==> src/rtl/pipeline_hazard_controller_if.sv <==
// Bundle between the pipeline registers and pipeline_hazard_controller.
//   master : pipeline side. It drives the hazard, branch and memory status
//            signals and receives the register enables, flushes and status.
//   slave  : the controller itself.
//   CNT_W  : width of the StallCnt/FlushCnt/WaitCnt perf counters.
interface pipeline_hazard_controller_if #(
  parameter int CNT_W = 16
);
  logic             ID_EXE_MemRead;
  logic [4:0]       ID_EXE_Rt;
  logic [4:0]       IF_ID_Rs;
  logic [4:0]       IF_ID_Rt;
  logic             IF_ID_UsesRt;
  logic             EXE_MEM_BranchEqual;
  logic             EXE_MEM_BranchnotEqual;
  logic             EXE_MEM_Zero;
  logic             EXE_MEM_MemRead;
  logic             EXE_MEM_MemWrite;
  logic             DMemReady;

  logic             PC_Write;
  logic             IF_ID_Write;
  logic             ID_EXE_Write;
  logic             EXE_MEM_Write;
  logic             IF_ID_Flush;
  logic             ID_EXE_Flush;
  logic             EXE_MEM_Flush;
  logic             PCSrc;
  logic             Trap;
  logic [1:0]       State;
  logic [CNT_W-1:0] StallCnt;
  logic [CNT_W-1:0] FlushCnt;
  logic [CNT_W-1:0] WaitCnt;

  modport master (
    output ID_EXE_MemRead, ID_EXE_Rt, IF_ID_Rs, IF_ID_Rt, IF_ID_UsesRt,
           EXE_MEM_BranchEqual, EXE_MEM_BranchnotEqual, EXE_MEM_Zero,
           EXE_MEM_MemRead, EXE_MEM_MemWrite, DMemReady,
    input  PC_Write, IF_ID_Write, ID_EXE_Write, EXE_MEM_Write,
           IF_ID_Flush, ID_EXE_Flush, EXE_MEM_Flush, PCSrc, Trap, State,
           StallCnt, FlushCnt, WaitCnt
  );

  modport slave (
    input  ID_EXE_MemRead, ID_EXE_Rt, IF_ID_Rs, IF_ID_Rt, IF_ID_UsesRt,
           EXE_MEM_BranchEqual, EXE_MEM_BranchnotEqual, EXE_MEM_Zero,
           EXE_MEM_MemRead, EXE_MEM_MemWrite, DMemReady,
    output PC_Write, IF_ID_Write, ID_EXE_Write, EXE_MEM_Write,
           IF_ID_Flush, ID_EXE_Flush, EXE_MEM_Flush, PCSrc, Trap, State,
           StallCnt, FlushCnt, WaitCnt
  );
endinterface

==> src/rtl/pipeline_hazard_controller.sv <==
// pipeline_hazard_controller
//   Sequences the PC and the IF/ID, ID/EXE and EXE/MEM pipeline registers.
//   It produces write enables and flushes from three sources: load-use
//   hazards in ID, taken branches in MEM, and the data-memory ready
//   handshake. A data-memory wait that runs too long traps, and the trap
//   is cleared only by reset.
// Ports
//   clk   : rising-edge clock
//   rst_n : asynchronous active-low reset. While it is low the outputs are
//           forced to their reset values.
//   bus   : pipeline_hazard_controller_if.slave. Hazard, branch and memory
//           status come in; register enables, flushes, PCSrc, Trap, State
//           and the perf counters go out.
// Parameters
//   LOAD_STALL_CYCLES (1..7) : bubbles inserted per load-use hazard
//   MEM_TIMEOUT              : wait cycles before a trap, 0 disables it
//   CNT_W                    : perf counter width
// Build option
//   HAZ_PERF_CNT_EN : when defined, adds saturating stall/flush/wait counters.
//                     When undefined, StallCnt, FlushCnt and WaitCnt read 0.
//
// state    | meaning
// RUN      | normal issue; detects memwait, then taken branch, then load-use
// LD_STALL | extra load-use bubbles; stall_left counts the bubbles left
// MEM_WAIT | pipeline frozen until DMemReady; returns to ret
// TRAP     | memory timeout; frozen until reset
module pipeline_hazard_controller #(
  parameter int LOAD_STALL_CYCLES = 1,
  parameter int MEM_TIMEOUT       = 64,
  parameter int CNT_W             = 16
) (
  input logic clk,
  input logic rst_n,
  pipeline_hazard_controller_if.slave bus
);

  typedef enum logic [1:0] {
    RUN      = 2'd0,
    LD_STALL = 2'd1,
    MEM_WAIT = 2'd2,
    TRAP     = 2'd3
  } state_t;

  // The wait timer is a down-counter. It is loaded with MEM_TIMEOUT-1 when
  // the pipeline enters MEM_WAIT, and a trap is taken when it reaches zero.
  localparam int WAIT_W = (MEM_TIMEOUT > 1) ? $clog2(MEM_TIMEOUT) : 1;
  localparam logic [WAIT_W-1:0] WAIT_LOAD =
    (MEM_TIMEOUT > 1) ? WAIT_W'(MEM_TIMEOUT - 1) : '0;
  localparam logic [2:0] STALL_LOAD = 3'(LOAD_STALL_CYCLES - 1);

  state_t            state, state_nxt, ret, ret_nxt;
  logic [2:0]        stall_left, stall_left_nxt;
  logic [WAIT_W-1:0] wait_left, wait_left_nxt;
  logic              memwait, taken, luh;
  logic              pc_write, if_id_write, id_exe_write, exe_mem_write;
  logic              if_id_flush, id_exe_flush, exe_mem_flush, pc_src;

  assign memwait = (bus.EXE_MEM_MemRead | bus.EXE_MEM_MemWrite) & ~bus.DMemReady;
  assign taken   = (bus.EXE_MEM_BranchEqual & bus.EXE_MEM_Zero) |
                   (bus.EXE_MEM_BranchnotEqual & ~bus.EXE_MEM_Zero);
  assign luh     = bus.ID_EXE_MemRead && (bus.ID_EXE_Rt != 5'd0) &&
                   ((bus.ID_EXE_Rt == bus.IF_ID_Rs) ||
                    (bus.IF_ID_UsesRt && (bus.ID_EXE_Rt == bus.IF_ID_Rt)));

  always_ff @(posedge clk or negedge rst_n) begin
    if (!rst_n) begin
      state      <= RUN;
      ret        <= RUN;
      stall_left <= '0;
      wait_left  <= '0;
    end else begin
      state      <= state_nxt;
      ret        <= ret_nxt;
      stall_left <= stall_left_nxt;
      wait_left  <= wait_left_nxt;
    end
  end

  always_comb begin
    state_nxt      = state;
    ret_nxt        = ret;
    stall_left_nxt = stall_left;
    wait_left_nxt  = wait_left;
    pc_write       = 1'b1;
    if_id_write    = 1'b1;
    id_exe_write   = 1'b1;
    exe_mem_write  = 1'b1;
    if_id_flush    = 1'b0;
    id_exe_flush   = 1'b0;
    exe_mem_flush  = 1'b0;
    pc_src         = 1'b0;

    unique case (state)
      RUN: begin
        if (memwait) begin
          {pc_write, if_id_write, id_exe_write, exe_mem_write} = 4'b0000;
          state_nxt     = MEM_WAIT;
          ret_nxt       = RUN;
          wait_left_nxt = WAIT_LOAD;
        end else if (taken) begin
          pc_src        = 1'b1;
          if_id_flush   = 1'b1;
          id_exe_flush  = 1'b1;
          exe_mem_flush = 1'b1;
        end else if (luh) begin
          pc_write     = 1'b0;
          if_id_write  = 1'b0;
          id_exe_flush = 1'b1;
          if (LOAD_STALL_CYCLES > 1) begin
            state_nxt      = LD_STALL;
            stall_left_nxt = STALL_LOAD;
          end
        end
      end
      LD_STALL: begin
        if (memwait) begin
          {pc_write, if_id_write, id_exe_write, exe_mem_write} = 4'b0000;
          state_nxt     = MEM_WAIT;
          ret_nxt       = LD_STALL;
          wait_left_nxt = WAIT_LOAD;
        end else begin
          pc_write       = 1'b0;
          if_id_write    = 1'b0;
          id_exe_flush   = 1'b1;
          stall_left_nxt = stall_left - 3'd1;
          if (stall_left == 3'd1) state_nxt = RUN;
        end
      end
      MEM_WAIT: begin
        if (bus.DMemReady) begin
          state_nxt = ret;
        end else begin
          {pc_write, if_id_write, id_exe_write, exe_mem_write} = 4'b0000;
          if ((MEM_TIMEOUT != 0) && (wait_left == '0)) state_nxt = TRAP;
          else if (wait_left != '0) wait_left_nxt = wait_left - WAIT_W'(1);
        end
      end
      TRAP: begin
        {pc_write, if_id_write, id_exe_write, exe_mem_write} = 4'b0000;
      end
    endcase

    // Reset must act on the outputs at once, before any clock edge.
    if (!rst_n) begin
      {pc_write, if_id_write, id_exe_write, exe_mem_write} = 4'b0000;
      {if_id_flush, id_exe_flush, exe_mem_flush}           = 3'b111;
      pc_src = 1'b0;
    end
  end

  assign bus.PC_Write      = pc_write;
  assign bus.IF_ID_Write   = if_id_write;
  assign bus.ID_EXE_Write  = id_exe_write;
  assign bus.EXE_MEM_Write = exe_mem_write;
  assign bus.IF_ID_Flush   = if_id_flush;
  assign bus.ID_EXE_Flush  = id_exe_flush;
  assign bus.EXE_MEM_Flush = exe_mem_flush;
  assign bus.PCSrc         = pc_src;
  assign bus.Trap          = rst_n && (state == TRAP);
  assign bus.State         = state;

`ifdef HAZ_PERF_CNT_EN
  logic             ev_bubble, ev_taken, ev_wait;
  logic [CNT_W-1:0] stall_cnt, flush_cnt, wait_cnt;

  assign ev_bubble = ((state == RUN) && !memwait && !taken && luh) ||
                     ((state == LD_STALL) && !memwait);
  assign ev_taken  = (state == RUN) && !memwait && taken;
  assign ev_wait   = (((state == RUN) || (state == LD_STALL)) && memwait) ||
                     ((state == MEM_WAIT) && !bus.DMemReady);

  always_ff @(posedge clk or negedge rst_n) begin
    if (!rst_n) begin
      stall_cnt <= '0;
      flush_cnt <= '0;
      wait_cnt  <= '0;
    end else begin
      if (ev_bubble && (stall_cnt != '1)) stall_cnt <= stall_cnt + CNT_W'(1);
      if (ev_taken  && (flush_cnt != '1)) flush_cnt <= flush_cnt + CNT_W'(1);
      if (ev_wait   && (wait_cnt  != '1)) wait_cnt  <= wait_cnt  + CNT_W'(1);
    end
  end

  assign bus.StallCnt = stall_cnt;
  assign bus.FlushCnt = flush_cnt;
  assign bus.WaitCnt  = wait_cnt;
`else
  assign bus.StallCnt = '0;
  assign bus.FlushCnt = '0;
  assign bus.WaitCnt  = '0;
`endif

endmodule
==> src/flat_wrapper.sv <==
// flat-port wrapper written by rule: the top's interface ports become plain ports
module pipeline_hazard_controller_flat 
#(
  parameter int LOAD_STALL_CYCLES = 1,
  parameter int MEM_TIMEOUT       = 64,
  parameter int CNT_W             = 16
)
  (clk, rst_n, bus_ID_EXE_MemRead, bus_ID_EXE_Rt, bus_IF_ID_Rs, bus_IF_ID_Rt, bus_IF_ID_UsesRt, bus_EXE_MEM_BranchEqual, bus_EXE_MEM_BranchnotEqual, bus_EXE_MEM_Zero, bus_EXE_MEM_MemRead, bus_EXE_MEM_MemWrite, bus_DMemReady, bus_PC_Write, bus_IF_ID_Write, bus_ID_EXE_Write, bus_EXE_MEM_Write, bus_IF_ID_Flush, bus_ID_EXE_Flush, bus_EXE_MEM_Flush, bus_PCSrc, bus_Trap, bus_State, bus_StallCnt, bus_FlushCnt, bus_WaitCnt);
  pipeline_hazard_controller_if #(.CNT_W(CNT_W)) bus_i ();
  input logic clk;
  input logic rst_n;
  input wire logic [$bits(bus_i.ID_EXE_MemRead)-1:0] bus_ID_EXE_MemRead;
  input wire logic [$bits(bus_i.ID_EXE_Rt)-1:0] bus_ID_EXE_Rt;
  input wire logic [$bits(bus_i.IF_ID_Rs)-1:0] bus_IF_ID_Rs;
  input wire logic [$bits(bus_i.IF_ID_Rt)-1:0] bus_IF_ID_Rt;
  input wire logic [$bits(bus_i.IF_ID_UsesRt)-1:0] bus_IF_ID_UsesRt;
  input wire logic [$bits(bus_i.EXE_MEM_BranchEqual)-1:0] bus_EXE_MEM_BranchEqual;
  input wire logic [$bits(bus_i.EXE_MEM_BranchnotEqual)-1:0] bus_EXE_MEM_BranchnotEqual;
  input wire logic [$bits(bus_i.EXE_MEM_Zero)-1:0] bus_EXE_MEM_Zero;
  input wire logic [$bits(bus_i.EXE_MEM_MemRead)-1:0] bus_EXE_MEM_MemRead;
  input wire logic [$bits(bus_i.EXE_MEM_MemWrite)-1:0] bus_EXE_MEM_MemWrite;
  input wire logic [$bits(bus_i.DMemReady)-1:0] bus_DMemReady;
  output wire logic [$bits(bus_i.PC_Write)-1:0] bus_PC_Write;
  output wire logic [$bits(bus_i.IF_ID_Write)-1:0] bus_IF_ID_Write;
  output wire logic [$bits(bus_i.ID_EXE_Write)-1:0] bus_ID_EXE_Write;
  output wire logic [$bits(bus_i.EXE_MEM_Write)-1:0] bus_EXE_MEM_Write;
  output wire logic [$bits(bus_i.IF_ID_Flush)-1:0] bus_IF_ID_Flush;
  output wire logic [$bits(bus_i.ID_EXE_Flush)-1:0] bus_ID_EXE_Flush;
  output wire logic [$bits(bus_i.EXE_MEM_Flush)-1:0] bus_EXE_MEM_Flush;
  output wire logic [$bits(bus_i.PCSrc)-1:0] bus_PCSrc;
  output wire logic [$bits(bus_i.Trap)-1:0] bus_Trap;
  output wire logic [$bits(bus_i.State)-1:0] bus_State;
  output wire logic [$bits(bus_i.StallCnt)-1:0] bus_StallCnt;
  output wire logic [$bits(bus_i.FlushCnt)-1:0] bus_FlushCnt;
  output wire logic [$bits(bus_i.WaitCnt)-1:0] bus_WaitCnt;
  assign bus_i.ID_EXE_MemRead = bus_ID_EXE_MemRead;
  assign bus_i.ID_EXE_Rt = bus_ID_EXE_Rt;
  assign bus_i.IF_ID_Rs = bus_IF_ID_Rs;
  assign bus_i.IF_ID_Rt = bus_IF_ID_Rt;
  assign bus_i.IF_ID_UsesRt = bus_IF_ID_UsesRt;
  assign bus_i.EXE_MEM_BranchEqual = bus_EXE_MEM_BranchEqual;
  assign bus_i.EXE_MEM_BranchnotEqual = bus_EXE_MEM_BranchnotEqual;
  assign bus_i.EXE_MEM_Zero = bus_EXE_MEM_Zero;
  assign bus_i.EXE_MEM_MemRead = bus_EXE_MEM_MemRead;
  assign bus_i.EXE_MEM_MemWrite = bus_EXE_MEM_MemWrite;
  assign bus_i.DMemReady = bus_DMemReady;
  assign bus_PC_Write = bus_i.PC_Write;
  assign bus_IF_ID_Write = bus_i.IF_ID_Write;
  assign bus_ID_EXE_Write = bus_i.ID_EXE_Write;
  assign bus_EXE_MEM_Write = bus_i.EXE_MEM_Write;
  assign bus_IF_ID_Flush = bus_i.IF_ID_Flush;
  assign bus_ID_EXE_Flush = bus_i.ID_EXE_Flush;
  assign bus_EXE_MEM_Flush = bus_i.EXE_MEM_Flush;
  assign bus_PCSrc = bus_i.PCSrc;
  assign bus_Trap = bus_i.Trap;
  assign bus_State = bus_i.State;
  assign bus_StallCnt = bus_i.StallCnt;
  assign bus_FlushCnt = bus_i.FlushCnt;
  assign bus_WaitCnt = bus_i.WaitCnt;
  pipeline_hazard_controller #(.LOAD_STALL_CYCLES(LOAD_STALL_CYCLES), .MEM_TIMEOUT(MEM_TIMEOUT), .CNT_W(CNT_W)) u_core (.clk(clk), .rst_n(rst_n), .bus(bus_i));
endmodule
==> config.mk <==
export PLATFORM = asap7
export DESIGN_NAME = pipeline_hazard_controller_flat
export DESIGN_NICKNAME = d
export VERILOG_FILES = /design/src/rtl/pipeline_hazard_controller_if.sv /design/src/rtl/pipeline_hazard_controller.sv /design/src/flat_wrapper.sv
export SDC_FILE = /design/constraint.sdc
export NUM_CORES = 1
export LEC_CHECK = 0
export ABC_AREA = 1
export CAP_MARGIN = 0
export CORE_AREA = 2 2 8 8.2
export CORNER = BC
export DETAILED_ROUTE_END_ITERATION = 10
export DIE_AREA = 0 0 10 10.2
export DONT_BUFFER_PORTS = 1
export PLACE_DENSITY = 0.74
export SLEW_MARGIN = 20
export SYNTH_ARGS = -nofsm -noshare
export SYNTH_HDL_FRONTEND = slang
export SYNTH_SLANG_ARGS = --single-unit
==> constraint.sdc <==
# times in ps, capacitances in fF
create_clock -name clk -period 160 [get_ports clk]
set_input_delay 32 -clock clk [delete_from_list [all_inputs] [get_ports clk]]
set_output_delay 32 -clock clk [all_outputs]
set_load 10 [all_outputs]
Word-level counts from Yosys, hierarchy flattened
Cells that the tools add are included.
{"block": "word_totals", "regBits": 13, "inputBits": 25, "output_inout_bits": 59, "wordCells": 79}
{"block": "op_classes", "add_sub_neg": 2, "eq_ne": 14, "mux": 33, "bitwise": 8, "n_reduce_logical": 18}
{"cell": "2-to-1 mux 6 bit", "count": 4}
{"cell": "2-to-1 mux 1 bit", "count": 16}
{"cell": "2-to-1 mux 2 bit", "count": 7}
{"cell": "case mux 6 bit (2 select lines)", "count": 1}
{"cell": "== test 5 bit", "count": 2}
{"cell": "inequality test 2 x 1 -> 1 bit (second input constant)", "count": 4}
{"cell": "logical NOT 6 bit", "count": 1}
{"cell": "case mux 1 bit (3 select lines)", "count": 2}
{"cell": "case mux 2 bit (3 select lines)", "count": 1}
{"cell": "nonzero test 6 bit", "count": 1}
{"cell": "subtractor 6 x 1 -> 6 bit (second input constant)", "count": 1}
{"cell": "AND reduction 5 bit", "count": 1}
{"cell": "nonzero test 5 bit", "count": 1}
{"cell": "== test 2 bit (second input constant)", "count": 2}
{"cell": "logical AND 1 bit", "count": 4}
{"cell": "inequality test 2 bit (second input constant)", "count": 2}
{"cell": "case mux 2 bit (2 select lines)", "count": 1}
{"cell": "AND reduction 4 bit", "count": 1}
{"cell": "nonzero test 2 bit", "count": 2}
{"cell": "OR reduction 2 bit", "count": 2}
{"cell": "bitwise AND 1 bit", "count": 3}
{"cell": "== test 3 x 1 -> 1 bit (second input constant)", "count": 1}
{"cell": "inequality test 3 x 1 -> 1 bit (second input constant)", "count": 1}
{"cell": "inequality test 3 x 2 -> 1 bit (second input constant)", "count": 1}
{"cell": "10 further kinds", "count": 13}

Logic depth before layout (Yosys ltp)
Gate-level depths: netlist of the first run.
{"block": "depth", "ltp_word": 9, "depth_mapped": 8, "ltp_nobuf": 8}

Worst setup path before layout of the first run
Ideal clock, no wire load.
{"block": "synth_timing", "path_kind": "flip-flop to output port", "startpoint": "register u_core.state[0], in the netlist u_core.bus.State[0]", "endpoint": "output bus_ID_EXE_Write", "arrival_ps": 190.1, "required_time_ps": 128.0, "setup_slack_ps": -62.1, "path_stages_with_launch": 7, "path_buffers": 1, "cell_sequence": "DFFASRHQNx1 INVx2 NOR2x1 NAND2x1 NAND2x1 AND2x2 BUFx2"}
{"block": "synth_between", "elab_chain_len": 4, "word_cells_on_any_way": 7, "classes_between": "eq/ne (3); mux (2); reduce/logical (2)"}
{"element": "start: declaration", "line_no": "pipeline_hazard_controller.sv:51", "source": "state_t state, state_nxt, ret, ret_nxt;"}
{"element": "start signal: assignment", "line_no": "pipeline_hazard_controller.sv:72", "source": "state <= state_nxt;"}
{"element": "== test 2 x 1 -> 1 bit / logical NOT 2 bit (equally long branches)"}
{"element": "OR reduction 2 bit (no source line)"}
{"element": "case mux 1 bit (3 select lines) *"}
{"element": "2-to-1 mux 1 bit *"}
{"element": "end: declaration", "line_no": "flat_wrapper.sv:25", "source": "output wire logic [$bits(bus_i.ID_EXE_Write)-1:0] bus_ID_EXE_Write;"}
Mark *: on every way between the ends. The rest lies on a longest branch, timed or not.

Worst setup path in the final report of the first run
{"block": "layout_timing", "startpoint": "register u_core.state[0], in the netlist u_core.bus.State[0]", "endpoint": "output bus_PC_Write"}
{"block": "layout_between", "elab_chain_len": 4, "word_cells_on_any_way": 7, "classes_between": "eq/ne (3); mux (2); reduce/logical (2)"}
{"element": "== test 2 x 1 -> 1 bit / == test 2 bit (equally long branches)"}
{"element": "OR reduction 2 bit (no source line)"}
{"element": "case mux 1 bit (3 select lines) *"}
{"element": "2-to-1 mux 1 bit *"}
{"element": "end: declaration", "line_no": "flat_wrapper.sv:23", "source": "output wire logic [$bits(bus_i.PC_Write)-1:0] bus_PC_Write;"}
Marked as above.

==> results of run 1 <==
-- timing repair --
action,in CTS,in global routing
gates cloned,0,0
hold buffers,1,0
endpoints found under the setup margin,17,19
setup buffers,13,2
pin swaps,12,8
endpoints found under the hold margin,12,0
gates resized for setup,20,6
-- layer usage --
metal	vias to the layer above	routed length, µm	track usage
M1	509	-	-
M2	642	129	0.0916
M3	108	211	0.117
M4	48	72	0.0405
M5	0	53	0.0345
M6	0	0	0
M7	-	0	0
-- layout make-up --
type | count | share of cell area
sequential | 12 | 0.182
clock buffer | 4 | 0.0157
tie | 60 | 0.105
inverter | 17 | 0.0349
multi-input combinational | 86 | 0.426
timing repair buffer | 38 | 0.186
tap | 44 | 0.0512
-- worst max-delay path by stage --
stage,from,end,slack [ps],depth (start not counted)
floorplan,u_core.bus.State[0],bus_ID_EXE_Write,-44,6
global placement,bus_IF_ID_Rs[2],bus_IF_ID_Write,-8,7
detailed placement,bus_IF_ID_Rs[2],bus_IF_ID_Write,-10,7
CTS,u_core.bus.State[1],bus_ID_EXE_Flush,-37,6
global route,u_core.bus.State[1],bus_IF_ID_Write,-44,6
finish,u_core.bus.State[0],bus_PC_Write,-37,6
-- per-stage QoR --
stage | cell area (µm²) | setup TNS (ps) | total power, mW
after detailed placement | 22.0 | -57.9 | 1.05
after floorplan | 22.5 | -327 | 0.927
after global routing | 25.0 | -555 | 1.37
after CTS | 24.8 | -438 | 1.30
after global placement | 22.0 | -40.9 | 1.03
final | 25.0 | -461 | 1.33
-- registers in the layout, indices dropped and copies added (netlist names) --
signal,cells
u_core.stall_left,3
u_core.bus.State,2
u_core.wait_left,6
u_core.ret,1
-- cell usage after synthesis --
| master | number | area, µm² |
|---|---|---|
| AO21x1 | 4 | 0.350 |
| BUFx2 | 51 | 3.72 |
| XOR2x2 | 4 | 0.642 |
| OR2x2 | 1 | 0.0875 |
| AND2x2 | 4 | 0.350 |
| XNOR2x2 | 11 | 1.76 |
| DFFASRHQNx1 | 12 | 4.55 |
| INVx6 | 1 | 0.117 |
| NOR2x2 | 1 | 0.146 |
| BUFx12f | 1 | 0.262 |
| NOR2x1 | 14 | 1.22 |
| AOI21x1 | 2 | 0.233 |
| NAND3x1 | 1 | 0.160 |
| AND3x1 | 6 | 0.525 |
| NAND2x2 | 5 | 0.729 |
| OAI21x1 | 11 | 1.28 |
| INVx1 | 14 | 0.612 |
| TIELOx1 | 1 | 0.0437 |
| INVx2 | 1 | 0.0583 |
| AND3x4 | 1 | 0.204 |
| OA21x2 | 4 | 0.408 |
| TIEHIx1 | 1 | 0.0437 |
| AOI22x1 | 2 | 0.292 |
| INVx3 | 1 | 0.0729 |
| NOR3x1 | 1 | 0.160 |
| AO31x2 | 1 | 0.233 |
| NAND2x1 | 11 | 0.962 |
| OR3x1 | 2 | 0.175 |
-- worst max-delay path, stage by stage, from the launching register on --
cell and delay [ps]:
DFFASRHQNx1 51, INVx3 12, BUFx6f 15, NOR2x2 9, OAI21x1 10, AOI21x1 11, BUFx6f 23
-- report_power, final --
group | internal [mW] | total [mW] | switching, mW
registers | 0.193 | 0.235 | 0.0418
logic | 0.456 | 1.01 | 0.550
clock network | 0.0532 | 0.0939 | 0.0407
total | 0.701 | 1.33 | 0.632
-- logic make-up (layout without fill, tap and decap cells) --
family,after synthesis,in the layout,share of synthesized area
buffers and inverters,69,59,0.249
AND/OR/NAND/NOR,47,47,0.243
AO/OA/AOI/OAI,24,24,0.144
XOR/XNOR,15,15,0.124
flip-flops,12,12,0.234
other,2,60,0.00451
==> flow_summary.json, run 1 <==
{
  "violations": "negative setup slack",
  "grtUsageTotal": 0.0577,
  "die_area_um2": 102,
  "avgSynthCellArea_um2": 0.115,
  "grt_pass1_vias": 1484,
  "clk_pin_slew_ps": 18,
  "p_leak_nw": 15.0,
  "pre_cts_slack_ps": -9.70,
  "power.density_nw_per_um2": 53300,
  "dp.cells": 243,
  "antenna_cells": 0,
  "synth-seq-area-share": 0.234,
  "worst_slew_pin_slew_ps": 40.9,
  "syn2layout_area_growth_pct": 29.1,
  "holdWs_ps": 2.21,
  "critPathKind": "reg -> out",
  "post-route-period-util": 1.23,
  "start_kind": "flip-flop",
  "cts_root_buf": "BUFx2",
  "totalWireLength_um": 467,
  "final_util": 0.710,
  "drive_gt1_frac": 0.406,
  "gp_congestion": 0.522,
  "cts_max_level": 1,
  "r2r-start": "u_core.bus.State[0]",
  "synthesis.area_um2": 19.4,
  "status": "finished, violations left",
  "finalHoldViolations": 0,
  "vias": 1307,
  "grt_max_degree": 13,
  "relSlewSlack": 0.872,
  "pin_count": 84,
  "die_w_um": 10,
  "synth-seq-cells": 12,
  "r2r-end": "u_core.wait_left[0]",
  "hold_class": "in -> async",
  "dp_hpwl_um": 385,
  "ant_nets": 0,
  "clk_latency_ps": 31,
  "rsz0062_at_grt": "true",
  "wl_per_cell_um": 1.79,
  "ff2ff_path_depth": 8,
  "stdcell_count": 261,
  "nNetsFinal": 243,
  "numCtsBuffers": 3,
  "io_buffer_count": 0,
  "cp.arrival_ps": 165,
  "cts.sinks": 12,
  "regArea_um2": 4.55,
  "drv_slew": 0,
  "grt_overflow_total": 0,
  "endpoint_kind": "output port",
  "crit_fanout": 3,
  "finalSetupViolations": 19,
  "drt-initial-drc-count": 13,
  "coreArea_um2": 35.3,
  "ff2ff_setup_slack_ps": -20,
  "final_common_cell": "TIELOx1",
  "ys_types": 28,
  "rows": 22,
  "layout_setup_ws_ps": -37.5,
  "grt_first_pass_wirelength_um": 731,
  "post-route-min-period_ps": 197,
  "multi_input_area_um2": 10.7,
  "die_h_um": 10.2,
  "fmax_mhz": 5060,
  "syn_inst": 169,
  "yosys_warnings": 1,
  "ir_drop_v": 0.0112,
  "initial_core_util": 0.550,
  "final_cell_mix": "TIELOx1, BUFx3, INVx1, BUFx6f",
  "cap_viol_max_count": 0,
  "vias_per_cell": 5.01,
  "firstDrtPassIters": 4,
  "fin_skew_ps": 2.23,
  "critPathRequiredTime_ps": 128,
  "cts.path.max_buffers": 2,
  "tritoncts": "done",
  "route.detailed.drc": 0,
  "nFillCells": 185
}
Note: power is estimated with default switching activity, not from simulation.
==> run 2, diff against run 1 <==
- REMOVE_ABC_BUFFERS: not set -> 1
- SETUP_SLACK_MARGIN: not set -> 40.0
==> run 2 against run 1 <==
Net effect:
- the flow still finishes with violations (negative setup slack)
- worst hold slack better by 0.61 ps
- clock power down 35%
- core utilization down 0.79 points
- fmax up 0.54%
- first-iteration DRC count down 46%
- critical path depth unchanged
- sequential power about the same
- worst setup slack better by 1.1 ps
- sequential share of layout area up 0.20 points
- global-route usage down 0.40 points
- final area down 1.1%
- die area unchanged
- critical path type unchanged
==> flow_summary.json, run 2 (synthesis gave the netlist of run 1 again) <==
{
  "firstDrtPassIters": 2,
  "grt_overflow_total": 0,
  "postLayoutCellArea_um2": 24.8,
  "final_util": 0.702,
  "cap_viol_max_count": 0,
  "clk_pin_slew_ps": 16,
  "coreArea_um2": 35.3,
  "p_switching_uw": 620,
  "gp_congestion": 0.553,
  "fmax_mhz": 5090,
  "pin_count": 84,
  "antenna_cells": 0,
  "die_w_um": 10,
  "rsz0062_at_grt": "true",
  "cts_root_buf": "BUFx2",
  "tritoncts": "done",
  "swShare": 0.487,
  "pwr-share-clk": 0.048,
  "dp_hpwl_um": 391,
  "grt_pass1_vias": 1356,
  "wl_per_cell_um": 1.76,
  "route.detailed.drc": 0,
  "relSlewSlack": 0.853,
  "final_common_cell": "TIELOx1",
  "p_leak_nw": 14.8,
  "grt_util_m2": 0.0817,
  "post-route-period-util": 1.23,
  "hold_class": "in -> async",
  "worst_slew_pin_slew_ps": 47.0,
  "busiest_layer": "M3",
  "numCtsBuffers": 3,
  "finalSetupViolations": 18,
  "rows": 22,
  "crit_fanout": 3,
  "totalWireLength_um": 462,
  "p_int_uw": 653,
  "initial_core_util": 0.550,
  "r2r-start": "u_core.bus.State[1]",
  "post_dp_cell_area_um2": 22.1,
  "syn2layout_area_growth_pct": 27.6,
  "finalHoldViolations": 0,
  "io_buffer_count": 0,
  "regArea_um2": 4.55,
  "nFillCells": 176,
  "post-route-min-period_ps": 196,
  "drv_slew": 0,
  "r2r-end": "u_core.wait_left[1]",
  "ff2ff_path_depth": 9,
  "pre_cts_slack_ps": -9.45,
  "status": "finished, violations left",
  "cts.path.max_buffers": 2,
  "grt_use_m3": 0.114,
  "largest_reg_flops": 6,
  "cts.sinks": 12,
  "power.density_nw_per_um2": 51400,
  "fin_skew_ps": 1.52,
  "start_kind": "flip-flop",
  "ir_drop_v": 0.0153,
  "power_frac_seq": 0.183,
  "drive_gt1_frac": 0.394,
  "critPathRequiredTime_ps": 128,
  "grt_first_pass_wirelength_um": 681,
  "vias_per_cell": 5.20,
  "ff2ff_setup_slack_ps": -24,
  "multi_input_area_um2": 10.6,
  "vias": 1363,
  "critPathKind": "reg -> out",
  "drt-initial-drc-count": 7,
  "violations": "negative setup slack",
  "final_cell_mix": "TIELOx1, BUFx3, BUFx6f",
  "clk_latency_ps": 30,
  "die_area_um2": 102,
  "largest-register": "u_core.wait_left",
  "combPwrFrac": 0.768,
  "layout_setup_ws_ps": -36.4,
  "cts_max_level": 1,
  "grt_max_degree": 13,
  "die_h_um": 10.2,
  "grtUsageTotal": 0.0537,
  "endpoint_kind": "output port",
  "nNetsFinal": 245,
  "ant_nets": 0,
  "m4_usage": 0.0397,
  "cp.arrival_ps": 164
}
==> run 2: cell count changes in the layout (fill, tap and decap cells not counted), sizes merged <==
| cell | delta |
|---|---|
| AO31 | +1 |
==> run 2: area by class of cell <==
| class | count | share of cell area |
|---|---|---|
| Inverter | 17 | 0.0353 |
| Clock buffer | 3 | 0.00883 |
| Multi-Input combinational cell | 87 | 0.429 |
| Tap cell | 44 | 0.0518 |
| Sequential cell | 12 | 0.184 |
| Tie cell | 60 | 0.106 |
| Timing Repair Buffer | 39 | 0.185 |
==> run 2: how the worst max path moves through the flow <==
stage | startpoint | endpoint | slack [ps] | depth (start not counted)
final | u_core.bus.State[0] | bus_PC_Write | -36 | 6
after global routing | u_core.bus.State[1] | bus_ID_EXE_Write | -44 | 6
after global placement | bus_IF_ID_Rs[2] | bus_PC_Write | -8 | 7
after CTS | u_core.bus.State[1] | bus_ID_EXE_Write | -38 | 6
after floorplan | u_core.bus.State[1] | bus_EXE_MEM_Flush | -45 | 3
after detailed placement | bus_IF_ID_Rs[2] | bus_PC_Write | -9 | 7
==> run 2: repair_timing <==
item,CTS,global route
hold endpoints to repair,12,0
gates resized for setup,11,12
endpoints found under the setup margin,23,23
hold buffers,1,0
pin swaps,10,12
setup buffers,6,4
gates cloned,1,0
==> run 2: through the flow <==
step / instances / hold slack (ps) / setup TNS [ps] / power, mW
6_report: 262 / 2.82 / -470 / 1.27
5_1_grt: 262 / 3.91 / -575 / 1.31
4_1_cts: 258 / 3.81 / -370 / 1.21
3_5_place_dp: 247 / 15.5 / -85.9 / 1.05
3_3_place_gp: 247 / 15.6 / -70.3 / 1.04
2_1_floorplan: 175 / 15.1 / -473 / 0.849
==> run 2: metal layers <==
layer / up-vias / wire [µm]
M2: 680 / 128
M3: 122 / 226
M4: 46 / 72
M7: - / 0
M6: 0 / 0
M5: 0 / 35
M1: 515 / -
==> run 2: worst max-delay path, cell delays in order (launching register included) <==
cell	delay [ps]
DFFASRHQNx1	47
INVx2	15
NOR2x2	12
NAND2x2	13
BUFx3	15
AOI21x1	8
BUFx6f	21
==> run 2: power groups by stage <==
stage	logic (mW)	registers (mW)	clock network [mW]
6_report	0.978	0.234	0.0612
5_1_grt	1.01	0.236	0.0661
4_1_cts	0.917	0.232	0.0624
3_5_place_dp	0.813	0.235	0
3_3_place_gp	0.802	0.234	0
2_1_floorplan	0.588	0.261	0
==> run 3, diff against run 2 <==
- PLACE_DENSITY: 0.74 -> 0.72
- clock period: 160 -> 227 ps (I/O delays scaled with it)
==> run 3 against run 2 <==
Net effect:
- the flow now finishes without violations
- highest routed layer unchanged
- clock skew up 0.27 ps
- combinational power down 47%
- first-iteration DRC count rose to 2.9 times the previous value
- via count down 9.2%
- register-to-register slack better by 58 ps
==> flow_summary.json, run 3 (synthesis gave the netlist of run 1 again) <==
{
  "status": "complete, no violations",
  "final_cell_mix": "TIELOx1, INVx1, DFFASRHQNx1, TIEHIx1",
  "cap_viol_max_count": 0,
  "r2r-start": "u_core.bus.State[1]",
  "drive_gt1_frac": 0.306,
  "pin_count": 84,
  "rows": 22,
  "syn2layout_area_growth_pct": 10.5,
  "largest_reg_flops": 6,
  "totalWireLength_um": 434,
  "regArea_um2": 4.55,
  "final_util": 0.608,
  "wl_m4_um": 84,
  "finalHoldViolations": 0,
  "gp_congestion": 0.529,
  "wirelength_m2_um": 122,
  "cts.path.max_buffers": 2,
  "power.density_nw_per_um2": 34700,
  "tritoncts": "done",
  "post-route-period-util": 0.932,
  "cts.sinks": 12,
  "numCtsBuffers": 3,
  "rsz0062_at_grt": "true",
  "top_layer": "M5",
  "vias": 1237,
  "die_h_um": 10.2,
  "fmax_mhz": 4730,
  "drv_slew": 0,
  "endpoint_kind": "output port",
  "ir_drop_v": 0.00913,
  "cts_max_level": 1,
  "slowest_delay_ps": 57,
  "total_power_uw": 745,
  "antenna_cells": 0,
  "route.detailed.drc": 0,
  "worstPathCellList": "NAND2x2 -> NOR2x2 -> AO21x1 -> BUFx6f",
  "wl_m3_um": 193,
  "relSlewSlack": 0.787,
  "grt_pass1_vias": 1246,
  "ff2ff_path_depth": 7,
  "hold_class": "in -> async",
  "final_common_cell": "TIELOx1",
  "critPathRequiredTime_ps": 182,
  "grt_first_pass_wirelength_um": 669,
  "io_buffer_count": 0,
  "crit_family": "flip-flops",
  "fin_skew_ps": 1.79,
  "p_leak_nw": 11.2,
  "start_kind": "flip-flop",
  "firstDrtPassIters": 2,
  "grtUsageTotal": 0.0529,
  "clk_pin_slew_ps": 15,
  "multi_input_area_um2": 10.6,
  "r2r-end": "u_core.wait_left[3]",
  "worst_slew_pin_slew_ps": 68.1,
  "ant_nets": 0,
  "vias_per_cell": 5.22,
  "critPathKind": "reg -> out",
  "slowest_stage": "DFFASRHQNx1",
  "ff2ff_setup_slack_ps": 34,
  "initial_core_util": 0.550,
  "cts_root_buf": "BUFx2",
  "largest-register": "u_core.wait_left",
  "die_w_um": 10,
  "wl_per_cell_um": 1.83,
  "die_area_um2": 102,
  "finalSetupViolations": 0,
  "coreArea_um2": 35.3,
  "clk_latency_ps": 30,
  "post-route-min-period_ps": 212,
  "dp_hpwl_um": 373,
  "setup_tns_ps": 0,
  "drt-initial-drc-count": 20,
  "nNetsFinal": 220,
  "grt_overflow_total": 0,
  "crit_buf_inv": 1,
  "grt_max_degree": 13,
  "cp.arrival_ps": 166,
  "nFillCells": 187,
  "crit_fanout": 4
}
[run 3: changes by cell type in the layout (fill, tap and decap cells not counted), sizes merged]
cell,delta
BUF,-25
[run 3: report_power, final]
part	switching [mW]	internal [mW]	leakage (nW)
Clock	0.0251	0.0179	0.130
Sequential	0.0456	0.136	1.43
Combinational	0.331	0.189	9.65
[run 3: repair_timing]
item                       4_1_cts  5_1_grt
setup endpoints to repair       15       14
gates resized for setup          7        2
pin swaps                        4        2
hold endpoints to repair        12        0
setup buffers                    7        2
cloned                           1        0
hold buffers                     1        0
[run 3: through the flow]
stage	worst slack [ps]	instances	hold slack (ps)	instance area, µm²
floorplan	8.59	175	28.5	18.0
global placement	22.8	223	29.0	19.7
detailed placement	22.1	223	29.0	19.7
CTS	15.7	235	17.3	21.2
global route	10.5	237	17.5	21.4
finish	15.5	237	17.2	21.4
[run 3: cell type report]
class / instances / area share
timing repair buffer: 14 / 0.0632
clock buffer: 3 / 0.0102
inverter: 17 / 0.0401
sequential: 12 / 0.212
tap: 44 / 0.0598
multi-input combinational: 87 / 0.492
tie: 60 / 0.122
[run 3: how the worst max path moves through the flow]
stage	cells past startpoint	slack, ps	start	to
2_1_floorplan	3	9	u_core.bus.State[1]	bus_EXE_MEM_Flush
3_3_place_gp	4	23	u_core.bus.State[1]	bus_EXE_MEM_Write
3_5_place_dp	4	22	u_core.bus.State[1]	bus_EXE_MEM_Write
4_1_cts	4	16	u_core.bus.State[1]	bus_IF_ID_Flush
5_1_grt	4	11	u_core.bus.State[1]	bus_EXE_MEM_Flush
6_report	4	15	u_core.bus.State[1]	bus_EXE_MEM_Flush
[run 3: per-layer routing]
metal  track usage  vias to the layer above
M1               -                      465
M2          0.0870                      602
M3           0.100                      124
M4          0.0513                       46
M5          0.0231                        0
M6               0                        0
M7               0                        -
